<file path="src/rtl/alu_arbiter.sv">
// Round-robin arbiter and sequencer sharing one e4m3 ALU between two requesters.
// Defining ALU_ARB_TIMEOUT_EN adds a WAIT timeout (TIMEOUT cycles) that returns an error response.
module alu_arbiter #(
    parameter int MIN_LAT = 1
`ifdef ALU_ARB_TIMEOUT_EN
    ,
    parameter int TIMEOUT = 64
`endif
) (
    input  logic       clock,
    input  logic       reset,

    input  logic       req0_valid,
    output logic       req0_ready,
    input  logic [7:0] req0_a,
    input  logic [7:0] req0_b,
    input  logic [3:0] req0_op,

    input  logic       req1_valid,
    output logic       req1_ready,
    input  logic [7:0] req1_a,
    input  logic [7:0] req1_b,
    input  logic [3:0] req1_op,

    output logic       rsp0_valid,
    input  logic       rsp0_ready,
    output logic [7:0] rsp0_y,
    output logic       rsp0_err,

    output logic       rsp1_valid,
    input  logic       rsp1_ready,
    output logic [7:0] rsp1_y,
    output logic       rsp1_err,

    output logic [7:0] alu_a,
    output logic [7:0] alu_b,
    output logic [3:0] alu_ctrl,
    input  logic [7:0] alu_y,
    input  logic       alu_valid
);

    localparam logic [1:0] S_IDLE  = 2'd0;
    localparam logic [1:0] S_ISSUE = 2'd1;
    localparam logic [1:0] S_WAIT  = 2'd2;
    localparam logic [1:0] S_RESP  = 2'd3;

    localparam logic [3:0] OP_ADD   = 4'b0001;
    localparam logic [3:0] OP_MUL   = 4'b0010;
    localparam logic [3:0] LAT_INIT = 4'(MIN_LAT - 1);

    logic [1:0] state_q, state_d;
    logic       last_grant_q, last_grant_d;
    logic       owner_q, owner_d;
    logic [7:0] a_q, a_d;
    logic [7:0] b_q, b_d;
    logic [7:0] y_q, y_d;
    logic [3:0] op_q, op_d;
    logic [3:0] cnt_q, cnt_d;
    logic       err_q, err_d;

`ifdef ALU_ARB_TIMEOUT_EN
    localparam logic [7:0] TMO_LAST = 8'(TIMEOUT - 1);
    logic [7:0] tmo_q, tmo_d;
`endif

    logic       gnt0, gnt1, hs, legal, rsp_hs;
    logic [7:0] sel_a, sel_b;
    logic [3:0] sel_op;

    // Ties go to the requester that did not win last time.
    always_comb begin
        gnt0 = 1'b0;
        gnt1 = 1'b0;
        if (state_q == S_IDLE) begin
            gnt0 = req0_valid && (!req1_valid || last_grant_q);
            gnt1 = req1_valid && (!req0_valid || !last_grant_q);
        end
    end

    assign req0_ready = gnt0;
    assign req1_ready = gnt1;
    assign hs         = gnt0 | gnt1;
    assign sel_a      = gnt1 ? req1_a  : req0_a;
    assign sel_b      = gnt1 ? req1_b  : req0_b;
    assign sel_op     = gnt1 ? req1_op : req0_op;
    assign legal      = (sel_op == OP_ADD) || (sel_op == OP_MUL);
    assign rsp_hs     = (state_q == S_RESP) && (owner_q ? rsp1_ready : rsp0_ready);

    always_comb begin
        state_d      = state_q;
        last_grant_d = last_grant_q;
        owner_d      = owner_q;
        a_d          = a_q;
        b_d          = b_q;
        op_d         = op_q;
        y_d          = y_q;
        err_d        = err_q;
        cnt_d        = cnt_q;
`ifdef ALU_ARB_TIMEOUT_EN
        tmo_d        = tmo_q;
`endif
        case (state_q)
            S_IDLE: begin
                if (hs) begin
                    owner_d      = gnt1;
                    last_grant_d = gnt1;
                    op_d         = sel_op;
                    if (legal) begin
                        // Operands only move for legal ops so an illegal request leaves the ALU untouched.
                        a_d     = sel_a;
                        b_d     = sel_b;
                        cnt_d   = LAT_INIT;
                        state_d = S_ISSUE;
                    end else begin
                        y_d     = 8'h00;
                        err_d   = 1'b1;
                        state_d = S_RESP;
                    end
                end
            end
            S_ISSUE: begin
                if (cnt_q == 4'd0) begin
                    state_d = S_WAIT;
`ifdef ALU_ARB_TIMEOUT_EN
                    tmo_d   = 8'd0;
`endif
                end else begin
                    cnt_d = cnt_q - 4'd1;
                end
            end
            S_WAIT: begin
                if (alu_valid) begin
                    y_d     = alu_y;
                    err_d   = 1'b0;
                    state_d = S_RESP;
                end
`ifdef ALU_ARB_TIMEOUT_EN
                else if (tmo_q == TMO_LAST) begin
                    y_d     = 8'h00;
                    err_d   = 1'b1;
                    state_d = S_RESP;
                end else begin
                    tmo_d = tmo_q + 8'd1;
                end
`endif
            end
            S_RESP: begin
                if (rsp_hs) state_d = S_IDLE;
            end
            default: state_d = S_IDLE;
        endcase
    end

    always_ff @(posedge clock) begin
        if (reset) begin
            state_q      <= S_IDLE;
            last_grant_q <= 1'b1;
            owner_q      <= 1'b0;
            a_q          <= 8'h00;
            b_q          <= 8'h00;
            op_q         <= 4'b0000;
            y_q          <= 8'h00;
            err_q        <= 1'b0;
            cnt_q        <= 4'd0;
`ifdef ALU_ARB_TIMEOUT_EN
            tmo_q        <= 8'd0;
`endif
        end else begin
            state_q      <= state_d;
            last_grant_q <= last_grant_d;
            owner_q      <= owner_d;
            a_q          <= a_d;
            b_q          <= b_d;
            op_q         <= op_d;
            y_q          <= y_d;
            err_q        <= err_d;
            cnt_q        <= cnt_d;
`ifdef ALU_ARB_TIMEOUT_EN
            tmo_q        <= tmo_d;
`endif
        end
    end

    assign alu_a      = a_q;
    assign alu_b      = b_q;
    assign alu_ctrl   = ((state_q == S_ISSUE) || (state_q == S_WAIT)) ? op_q : 4'b0000;

    assign rsp0_valid = (state_q == S_RESP) && !owner_q;
    assign rsp1_valid = (state_q == S_RESP) &&  owner_q;
    assign rsp0_y     = rsp0_valid ? y_q : 8'h00;
    assign rsp1_y     = rsp1_valid ? y_q : 8'h00;
    assign rsp0_err   = rsp0_valid && err_q;
    assign rsp1_err   = rsp1_valid && err_q;

endmodule

</file>
<file path="config.mk">
export PLATFORM = asap7
export DESIGN_NAME = alu_arbiter
export DESIGN_NICKNAME = d
export VERILOG_FILES = /design/src/rtl/alu_arbiter.sv
export SDC_FILE = /design/constraint.sdc
export NUM_CORES = 1
export LEC_CHECK = 0
export BUFFER_PORTS_ARGS = -buffer_cell BUFx2_ASAP7_75t_R
export CELL_PAD_IN_SITES_DETAIL_PLACEMENT = 1
export CELL_PAD_IN_SITES_GLOBAL_PLACEMENT = 1
export CORE_MARGIN = 2.5
export CORE_UTILIZATION = 38
export CORNER = TC
export CTS_CLUSTER_DIAMETER = 30
export DETAILED_ROUTE_END_ITERATION = 16
export PLACE_DENSITY_LB_ADDON = 0.1
export SYNTH_ARGS = -nofsm -noshare
export SYNTH_HDL_FRONTEND = slang
export SYNTH_SLANG_ARGS = --single-unit
</file>
<file path="constraint.sdc">
# times in ps, capacitances in fF
create_clock -name clock -period 350 [get_ports clock]
set_input_delay 17.5 -clock clock [delete_from_list [all_inputs] [get_ports clock]]
set_output_delay 17.5 -clock clock [all_outputs]
set_load 0.5 [all_outputs]
</file>
Yosys cells after proc, flatten, opt, wreduce, memory -nomap -nowiden

Cells that the tools add are included.
Widths: inputs -> output; s select.

Bits in registers: 37
Input port bits: 55
Output and inout bits: 42
Word-level logic and storage cells: 74

Add/subtract/negate cells: 1
Eq/ne operators: 12
Muxes and demuxes: 27
Bitwise gates (word level): 1
Reductions and logical operators: 24

Operator list:

| operator            | number |
|---|---|
| $mux 8              | 7 |
| $mux 4              | 5 |
| $pmux 8 s2          | 1 |
| $ne 2x2->1 const B  | 7 |
| $reduce_and 4->1    | 3 |
| $mux 2              | 5 |
| $pmux 2 s4          | 1 |
| $pmux 4 s2          | 1 |
| $logic_and 1x1->1   | 7 |
| $mux 1              | 6 |
| $eq 2x2->1 const B  | 2 |
| $eq 4x1->1 const B  | 1 |
| $eq 4x2->1 const B  | 1 |
| $logic_not 1->1     | 4 |
| $logic_not 4->1     | 1 |
| $logic_or 1x1->1    | 4 |
| $reduce_bool 2->1   | 2 |
| $sub 4x1->4 const B | 1 |
| $reduce_and 3->1    | 1 |
| $eq 2x1->1 const B  | 1 |
| $logic_not 2->1     | 1 |
| $pmux 1 s2          | 1 |
| $reduce_and 2->1    | 1 |
| $or 1x1->1          | 1 |

Logic depth before layout (Yosys ltp)

Gate-level depths: netlist of run 1.

Word-level depth: 10
Mapped depth: 10
Mapped depth without buffers: 7

Least setup slack after synthesis of run 1

No wires, ideal clock.

Path type: flip-flop to flip-flop
Start: register state_q[1]
End: register b_q[0], in the netlist alu_b[0]
Library setup time: 20.7 ps
Data arrival time: 288.9 ps
Path slack: 40.4 ps
Stages on the path, launching flop included: 11
Buffers on the path: 3
Period minus slack after synthesis: 309.6 ps
Cell sequence: DFFHQNx1 BUFx6f NAND2x2 AO211x2 INVx2 OR4x1 AND2x2 OR2x2 BUFx6f BUFx6f AOI221x1

Cells in the longest elaborated chain, start to end: 6
Elaborated cells between the ends (all ways): 10
Those cells by class: eq/ne (2); mux (4); bitwise (1); reduce/logical (3)

Ends and longest elaborated chain:

| what                                            | line    | source |
|---|---|---|
| start: declaration                              | 51      | `logic [1:0] state_q, state_d;` |
| start signal: assignment                        | 169     | `state_q <= state_d;` |
| $logic_not 2->1 (*)                             | 74, 102 |  |
| $mux 1                                          | 74      | `if (state_q == S_IDLE) begin` |
| $mux 4                                          | 85      | `assign sel_op = gnt1 ? req1_op : req0_op;` |
| $eq 4x1->1 / $eq 4x2->1 (equally long branches) | 86      | `assign legal = (sel_op == OP_ADD) \|\| (sel_op == OP_MUL);` |
| $logic_or 1x1->1                                | 86      |  |
| $reduce_and 3->1 (no line)                      | -       |  |
| end signal: assignment                          | 160     | `b_q <= 8'h00;` |
| end signal: assignment                          | 173     | `b_q <= b_d;` |
| end: declaration                                | 55      | `logic [7:0] b_q, b_d;` |

Mark *: on every way between the ends. The rest lies on a longest branch, timed or not.
A chain may end at the register's enable or synchronous reset.

Worst setup path after layout of run 1

Start: register state_q[1]
End: register a_q[1], in the netlist alu_a[1]

Cells in the longest elaborated chain, start to end: 6
Elaborated cells between the ends (all ways): 10
Those cells by class: eq/ne (2); mux (4); bitwise (1); reduce/logical (3)

Ends and longest elaborated chain:

| what                                            | line    | source |
|---|---|---|
| $logic_not 2->1 (*)                             | 74, 102 |  |
| $mux 1                                          | 74      |  |
| $mux 4                                          | 85      |  |
| $eq 4x1->1 / $eq 4x2->1 (equally long branches) | 86      |  |
| $logic_or 1x1->1                                | 86      |  |
| $reduce_and 3->1 (no line)                      | -       |  |
| end signal: assignment                          | 159     | `a_q <= 8'h00;` |
| end signal: assignment                          | 172     | `a_q <= a_d;` |
| end: declaration                                | 54      | `logic [7:0] a_q, a_d;` |

Marked as above.

==> results of run 1 <==
-- power by group through the flow --
stage	Sequential (uW)	Combinational (uW)	Clock [uW]
6_report	165	198	89.0
5_1_grt	166	211	94.8
4_1_cts	165	200	90.8
3_5_place_dp	171	194	0
3_3_place_gp	171	193	0
2_1_floorplan	168	160	0
-- per-stage QoR --
stage | hold WS [ps] | utilization | instances | area, um2 | total power, uW
after floorplan | 28.3 | - | 246 | 31.7 | 329
after global placement | 46.6 | 0.490 | 396 | 39.6 | 364
after detailed placement | 47.7 | 0.490 | 396 | 39.6 | 365
after CTS | 0.0512 | 0.527 | 432 | 42.6 | 456
after global routing | 0.234 | 0.530 | 435 | 42.9 | 472
final | 3.46 | 0.530 | 435 | 42.9 | 452
-- state kept, by name (all words and copies together) (netlist names) --
name and count:
op_q 4, err_q 1, last_grant_q 1, y_q 8, state_q 2, alu_a 8, alu_b 8, owner_q 1
cnt_q 4
-- cells in the mapped netlist (2+ instances only) --
cell type  instances  area share
NAND2x1           15       0.041
AOI21x1           24       0.088
BUFx6f             3       0.014
BUFx2             17       0.039
NOR2x1            26       0.072
XNOR2x2            3       0.015
OA211x2            9       0.033
INVx1             28       0.039
OR3x1              6       0.017
OR4x1              3      0.0097
AO21x1            31       0.086
OAI21x1            3       0.011
AOI221x1          18        0.12
AND2x2             6       0.017
AND3x1             4       0.011
OR2x2              3      0.0083
DFFHQNx1          37        0.34
OA21x2             2      0.0064
-- worst max-delay path: cells and delay by family, from the launching register on --
| kind | cells | cell delay, ps |
|---|---|---|
| AND/OR/NAND/NOR | 4 | 151 |
| flip-flops | 1 | 67 |
| buffers and inverters | 1 | 11 |
| AO/OA/AOI/OAI | 2 | 61 |
-- path summary, 6_finish.rpt --
check / slack (ps) / end / startpoint
worst max-delay path: 38 / alu_a[1] / state_q[1]
worst min-delay path: 3 / y_q[5] / alu_y[5]
worst max register to register: 38 / alu_a[1] / state_q[1]
worst min register to register: 61 / alu_b[0] / alu_b[0]
-- cell families (layout without fill, tap and decap cells) --
group / Yosys count / in the layout
AO/OA/AOI/OAI: 90 / 90
AND/OR/NAND/NOR: 66 / 66
buffers and inverters: 49 / 172
flip-flops: 37 / 37
XOR/XNOR: 4 / 4
-- area by class of cell --
class / count / area (um2) / share of cell area
Multi-Input combinational cell: 160 / 17.9 / 0.418
Sequential cell: 37 / 10.8 / 0.252
Timing Repair Buffer: 136 / 10.0 / 0.234
Tap cell: 66 / 1.92 / 0.0449
Inverter: 29 / 1.28 / 0.0299
Clock buffer: 7 / 0.919 / 0.0214
-- layer usage --
metal,vias to the layer above,global-route usage
M1,1092,-
M2,1310,0.105
M3,154,0.101
M4,54,0.0461
M5,0,0.0190
M6,0,0
M7,-,0
==> results.toml, run 1 <==
[logic_synthesis]
ys_seq_area_frac = 0.341
synth_fa_ha_area_frac = 0
yosysUniqueCellTypes = 26
synthXorXnorAreaFrac = 0.0203
ys.flop_type = "DFFHQNx1"
syn_area_per_cell_um2 = 0.129
netlist_instances = 246
synth_comb_area_leader = "compound AO/OA/AOI/OAI gates"
synthSimpleGateAreaFrac = 0.189
ys_seq_elements = 37
synth_nets = 301
synth-compound-area-share = 0.357
synth_area_um2 = 31.7
yosys_warnings = 1
async_flop_share = 0

[critical_path]
cp.arrival_ps = 349
worstRegToRegCells = 7
cp_max_fo = 16
worstSetupPathType = "register to register"
path_cells = "NAND2x2 -> AO211x2 -> INVx2 -> OR4x1 -> AND2x2 -> OR2x2 -> AOI221x1"
cp_slowest_cell = "DFFHQNx1"
required_ps = 387
cp-start-kind = "register"
end_kind = "register"
max_stage_delay_ps = 67

[global_routing]
grt_use_total = 0.0549
grt_pass1_wl_um = 1390
first_global_vias = 2686
grt_max_degree = 29
grt-ovfl-total = 0

[drt]
routed.top_layer = "M5"
wl_m3_um = 394
drt_iter0_markers = 45
viasPerCell = 6.00
drtPass1Iterations = 2
drtAntennaViolNets = 0
num_vias = 2610
wl_m2_um = 326
wirelength_um = 901
wl_m4_um = 127
avgRoutedWirePerCell_um = 2.07
drc = 0

[power_and_ir_drop]
ir_drop_mv = 2.02
p_comb_frac = 0.438
seq_power_share = 0.365
p_per_area_mw_per_mm2 = 10600
intPower_uw = 288
p_leak_uw = 0.0358
p_sw_uw = 164
swShare = 0.362
power_frac_clock = 0.197

[cts]
cts_resized = 0
tritoncts = "built"
post-cts-setup-buffer-count = 0
clockBufferDepth = 2
clkSlewWorstSetupHoldPaths_ps = 34
cts_root_buf = "BUFx2"
insertion_delay_ps = 52
clock-sinks = 37
hold_buffers = 29
cts-buffers-inserted = 5
htree_levels = 2

[timing]
skew_ps = 4.29
min_period_ps = 312
max_freq_mhz = 3200
setup_viol = 0
slew_headroom = 0.668
grt_setup_unrepaired = "false"
finalSetupTns_ps = 0
worst_pin_slew_ps = 106
final_hold_viol_count = 0
fin_crit_sh = 0.892
finalWorstSetupSlack_ps = 37.7
slew_violations = 0

[layout]
fin_nets = 424
nFillCells = 612
drive_gt1_frac = 0.461
final_common_cell = "BUFx2"
most-common-layout-cells = "133 x BUFx2, 37 x DFFHQNx1, 31 x AO21x1"
syn2layout_area_growth_pct = 35.4
antennaDiodeCount = 0

[floorplanning]
die_width_um = 14.1
core_um2 = 80.8
initial_utilization = 0.392
die-area_um2 = 200
pin_count = 97
rows = 33
die_h_um = 14.1

[place]
dpl.hpwl_um = 728
dp_slack_ps = 49.4
routabilityCongestion = 0.553
port_buffers = 96

[status]
status = "finished, final reports clean"

[run]
cap_violations = 0

[worst_hold_path]
holdCritPathClass = "input port to register"
hold_path_depth = 4
Power figures use the tool's default switching activity.
==> run 2, diff against run 1 <==
- CORE_MARGIN: 2.5 -> 0.5
- CORE_UTILIZATION: 38 -> 29
==> results.toml, run 2 (same netlist as run 1, synthesis figures left out) <==
[critical_path]
cp-start-kind = "register"
cp_slowest_cell = "DFFHQNx1"
required_ps = 387
worstSetupPathType = "register to register"
end_kind = "register"
cp.arrival_ps = 338
path_cells = "NAND2x2 -> AO211x2 -> INVx2 -> OR4x1 -> AND2x2 -> OR2x2 -> AOI221x1"
max_stage_delay_ps = 66
cp_max_fo = 16

[layout]
final_common_cell = "BUFx2"
fin_nets = 427
utilization = 0.405
syn2layout_area_growth_pct = 36.3
nFillCells = 724
drive_gt1_frac = 0.466
antennaDiodeCount = 0
most-common-layout-cells = "137 x BUFx2, 37 x DFFHQNx1, 31 x AO21x1"

[timing]
max_freq_mhz = 3320
min_period_ps = 301
finalSetupTns_ps = 0
slew_violations = 0
skew_ps = 5.26
fin_crit_sh = 0.861
final_hold_viol_count = 0
worst_pin_slew_ps = 108
slew_headroom = 0.661
setup_viol = 0
grt_setup_unrepaired = "false"

[floorplanning]
core_um2 = 106
initial_utilization = 0.298
pin_count = 97
rows = 38
die_h_um = 11.4
die-area_um2 = 131
die_width_um = 11.4

[cts]
tritoncts = "built"
cts_root_buf = "BUFx2"
htree_levels = 2
clock-sinks = 37
cts-buffers-inserted = 5
clkSlewWorstSetupHoldPaths_ps = 35
clockBufferDepth = 2
insertion_delay_ps = 53

[global_routing]
grt_use_total = 0.0716
grt_pass1_wl_um = 1230
first_global_vias = 2767
grt_max_degree = 29
grt-ovfl-total = 0

[drt]
wirelength_um = 758
viasPerCell = 5.90
drc = 0
drt_iter0_markers = 45
avgRoutedWirePerCell_um = 1.69
num_vias = 2649
drtPass1Iterations = 3
drtAntennaViolNets = 0

[power_and_ir_drop]
p_per_area_mw_per_mm2 = 9970
p_leak_uw = 0.0356
ir_drop_mv = 3.03

[worst_hold_path]
holdCritPathClass = "input port to register"

[status]
status = "finished, final reports clean"

[run]
cap_violations = 0

[place]
dpl.hpwl_um = 574
port_buffers = 96
routabilityCongestion = 0.538
==> run 2: timing repair <==
item / CTS / global route
hold endpoints to repair: 27 / 3
hold buffers: 32 / 3
resized for setup: 0 / 0
setup buffers: 0 / 0
==> run 2: metrics by stage <==
step | hold slack (ps) | cells | power (uW) | setup WS (ps) | area (um2)
6_report | 2.06 | 449 | 430 | 48.8 | 43.1
5_1_grt | 0.511 | 449 | 449 | 38.0 | 43.1
4_1_cts | 0.425 | 446 | 435 | 48.1 | 42.9
3_5_place_dp | 47.6 | 406 | 367 | 54.7 | 39.9
3_3_place_gp | 46.8 | 406 | 367 | 58.8 | 39.9
2_1_floorplan | 28.3 | 246 | 329 | 40.4 | 31.7
==> run 2: worst max-delay path: cells and delay by family, from the launching register on <==
kind	cells	cell delay, ps
buffers and inverters	1	9
AND/OR/NAND/NOR	4	152
flip-flops	1	66
AO/OA/AOI/OAI	2	57
==> run 2: routing by layer <==
layer	routed length [um]	part of all wire	GRT usage	up-vias
M7	0	0	0	-
M6	0	0	0	0
M5	35	0.046	0.0243	0
M4	51	0.067	0.0280	53
M3	352	0.46	0.141	137
M2	320	0.42	0.157	1360
M1	-	-	-	1099
==> run 2: path summary, 6_finish.rpt <==
| check | startpoint | end | slack [ps] | cells past startpoint |
|---|---|---|---|---|
| max | state_q[1] | alu_b[1] | 49 | 7 |
| min reg2reg | alu_b[7] | alu_b[7] | 61 | 1 |
| max reg2reg | state_q[1] | alu_b[1] | 49 | 7 |
| min | alu_y[6] | y_q[6] | 2 | 4 |
==> run 2: cell type report <==
type,instances,area [um2],area share
Clock inverter,1,0.0729,0.00169
Inverter,29,1.28,0.0297
Tap cell,76,2.22,0.0514
Clock buffer,7,0.554,0.0128
Sequential cell,37,10.8,0.250
Multi-Input combinational cell,160,17.9,0.415
Timing Repair Buffer,139,10.3,0.239
==> run 2: where the power goes <==
group | leakage, uW | switching (uW) | internal [uW]
clock network | 0.000622 | 41.4 | 23.7
registers | 0.00819 | 13.6 | 151
logic | 0.0268 | 110 | 90.3
==> run 3, diff against run 2 <==
==> constraint.sdc (replaced) <==
# times in ps, capacitances in fF
create_clock -name clock -period 350 [get_ports clock]
set_input_delay 35 -clock clock [delete_from_list [all_inputs] [get_ports clock]]
set_output_delay 35 -clock clock [all_outputs]
set_load 0.5 [all_outputs]
==> results.toml, run 3 (same netlist as run 1, synthesis figures left out) <==
[floorplanning]
initial_utilization = 0.298
die_width_um = 11.4
die-area_um2 = 131
core_um2 = 106
rows = 38
die_h_um = 11.4
pin_count = 97

[timing]
slew_violations = 0
skew_ps = 5.27
fin_crit_sh = 0.873
finalSetupTns_ps = 0
finalWorstSetupSlack_ps = 44.6
min_period_ps = 305
worst_pin_slew_ps = 111
slew_headroom = 0.653
setup_viol = 0
grt_setup_unrepaired = "false"
max_freq_mhz = 3270
final_hold_viol_count = 0

[power_and_ir_drop]
p_per_area_mw_per_mm2 = 11200
p_comb_frac = 0.414
p_sw_uw = 166
ir_drop_mv = 2.48
intPower_uw = 305
swShare = 0.353
seq_power_share = 0.350
power_frac_clock = 0.235
p_leak_uw = 0.0350

[global_routing]
grt-ovfl-total = 0
grt_max_degree = 29
grt_pass1_wl_um = 1230
grt_use_total = 0.0708
first_global_vias = 2733

[cts]
clockBufferDepth = 2
cts_resized = 0
hold_buffers = 6
tritoncts = "built"
cts-buffers-inserted = 5
cts_root_buf = "BUFx2"
clkSlewWorstSetupHoldPaths_ps = 36
clock-sinks = 37
insertion_delay_ps = 54
htree_levels = 2
post-cts-setup-buffer-count = 0

[layout]
antennaDiodeCount = 0
most-common-layout-cells = "112 x BUFx2, 37 x DFFHQNx1, 31 x AO21x1"
fin_nets = 403
drive_gt1_frac = 0.430
final_common_cell = "BUFx2"
syn2layout_area_growth_pct = 32.6
instances_no_fill = 425
utilization = 0.394
nFillCells = 704

[critical_path]
worstRegToRegCells = 7
regToRegSetupSlack_ps = 48
end_kind = "primary output"
path_cells = "BUFx3 -> OR3x1 -> INVx1 -> BUFx2"
cp-start-kind = "register"
required_ps = 315
cp_max_fo = 10
worstSetupPathType = "register to primary output"
cp.arrival_ps = 270
max_stage_delay_ps = 68
cp_slowest_cell = "OR3x1"

[place]
port_buffers = 96
routabilityCongestion = 0.536
placed_cells = 406
dp_slack_ps = 54.6
dpl.hpwl_um = 571

[drt]
drtAntennaViolNets = 0
drt_iter0_markers = 32
num_vias = 2518
avgRoutedWirePerCell_um = 1.74
wl_m3_um = 346
wl_m2_um = 308
drc = 0
wl_m4_um = 54
drtPass1Iterations = 2
wirelength_um = 741
viasPerCell = 5.92

[worst_hold_path]
holdCritPathClass = "input port to register"
hold_path_depth = 3

[run]
cap_violations = 0

[status]
status = "finished, final reports clean"
-- run 3: path summary, 6_finish.rpt --
check,startpoint,endpoint
worst min-delay path,alu_y[5],y_q[5]
worst max register to register,state_q[1],alu_b[0]
worst min register to register,alu_b[5],alu_b[5]
worst max-delay path,state_q[0],rsp1_valid
-- run 3: area by class of cell --
type | count | area (um2) | share of cell area
Inverter | 29 | 1.28 | 0.0306
Tap cell | 76 | 2.22 | 0.0528
Timing Repair Buffer | 115 | 8.56 | 0.204
Multi-Input combinational cell | 160 | 17.9 | 0.427
Sequential cell | 37 | 10.8 | 0.257
Clock buffer | 8 | 1.21 | 0.0288
-- run 3: power groups by stage --
stage,sequential [uW],combinational (uW),clock (uW)
2_1_floorplan,168,160,0
3_3_place_gp,171,195,0
3_5_place_dp,171,195,0
4_1_cts,165,197,113
5_1_grt,166,207,117
6_report,165,195,111
-- run 3: critical path, delay by kind of cell, from the launching register on --
kind,cells,cell delay (ps)
AND/OR/NAND/NOR,1,68
flip-flops,1,68
buffers and inverters,3,76
-- run 3: per-stage QoR --
step,total power [uW],instance area [um2],hold WS [ps]
2_1_floorplan,329,31.7,45.8
3_3_place_gp,367,39.9,61.0
3_5_place_dp,367,39.9,60.9
4_1_cts,475,41.6,0.115
5_1_grt,490,42.0,0.160
6_report,471,42.0,1.66
-- run 3: layer usage --
layer,vias to the layer above,GRT usage,part of all wire
M7,-,0,0
M6,0,0,0
M5,0,0.0221,0.043
M4,54,0.0298,0.073
M3,128,0.139,0.47
M2,1285,0.155,0.42
M1,1051,-,-
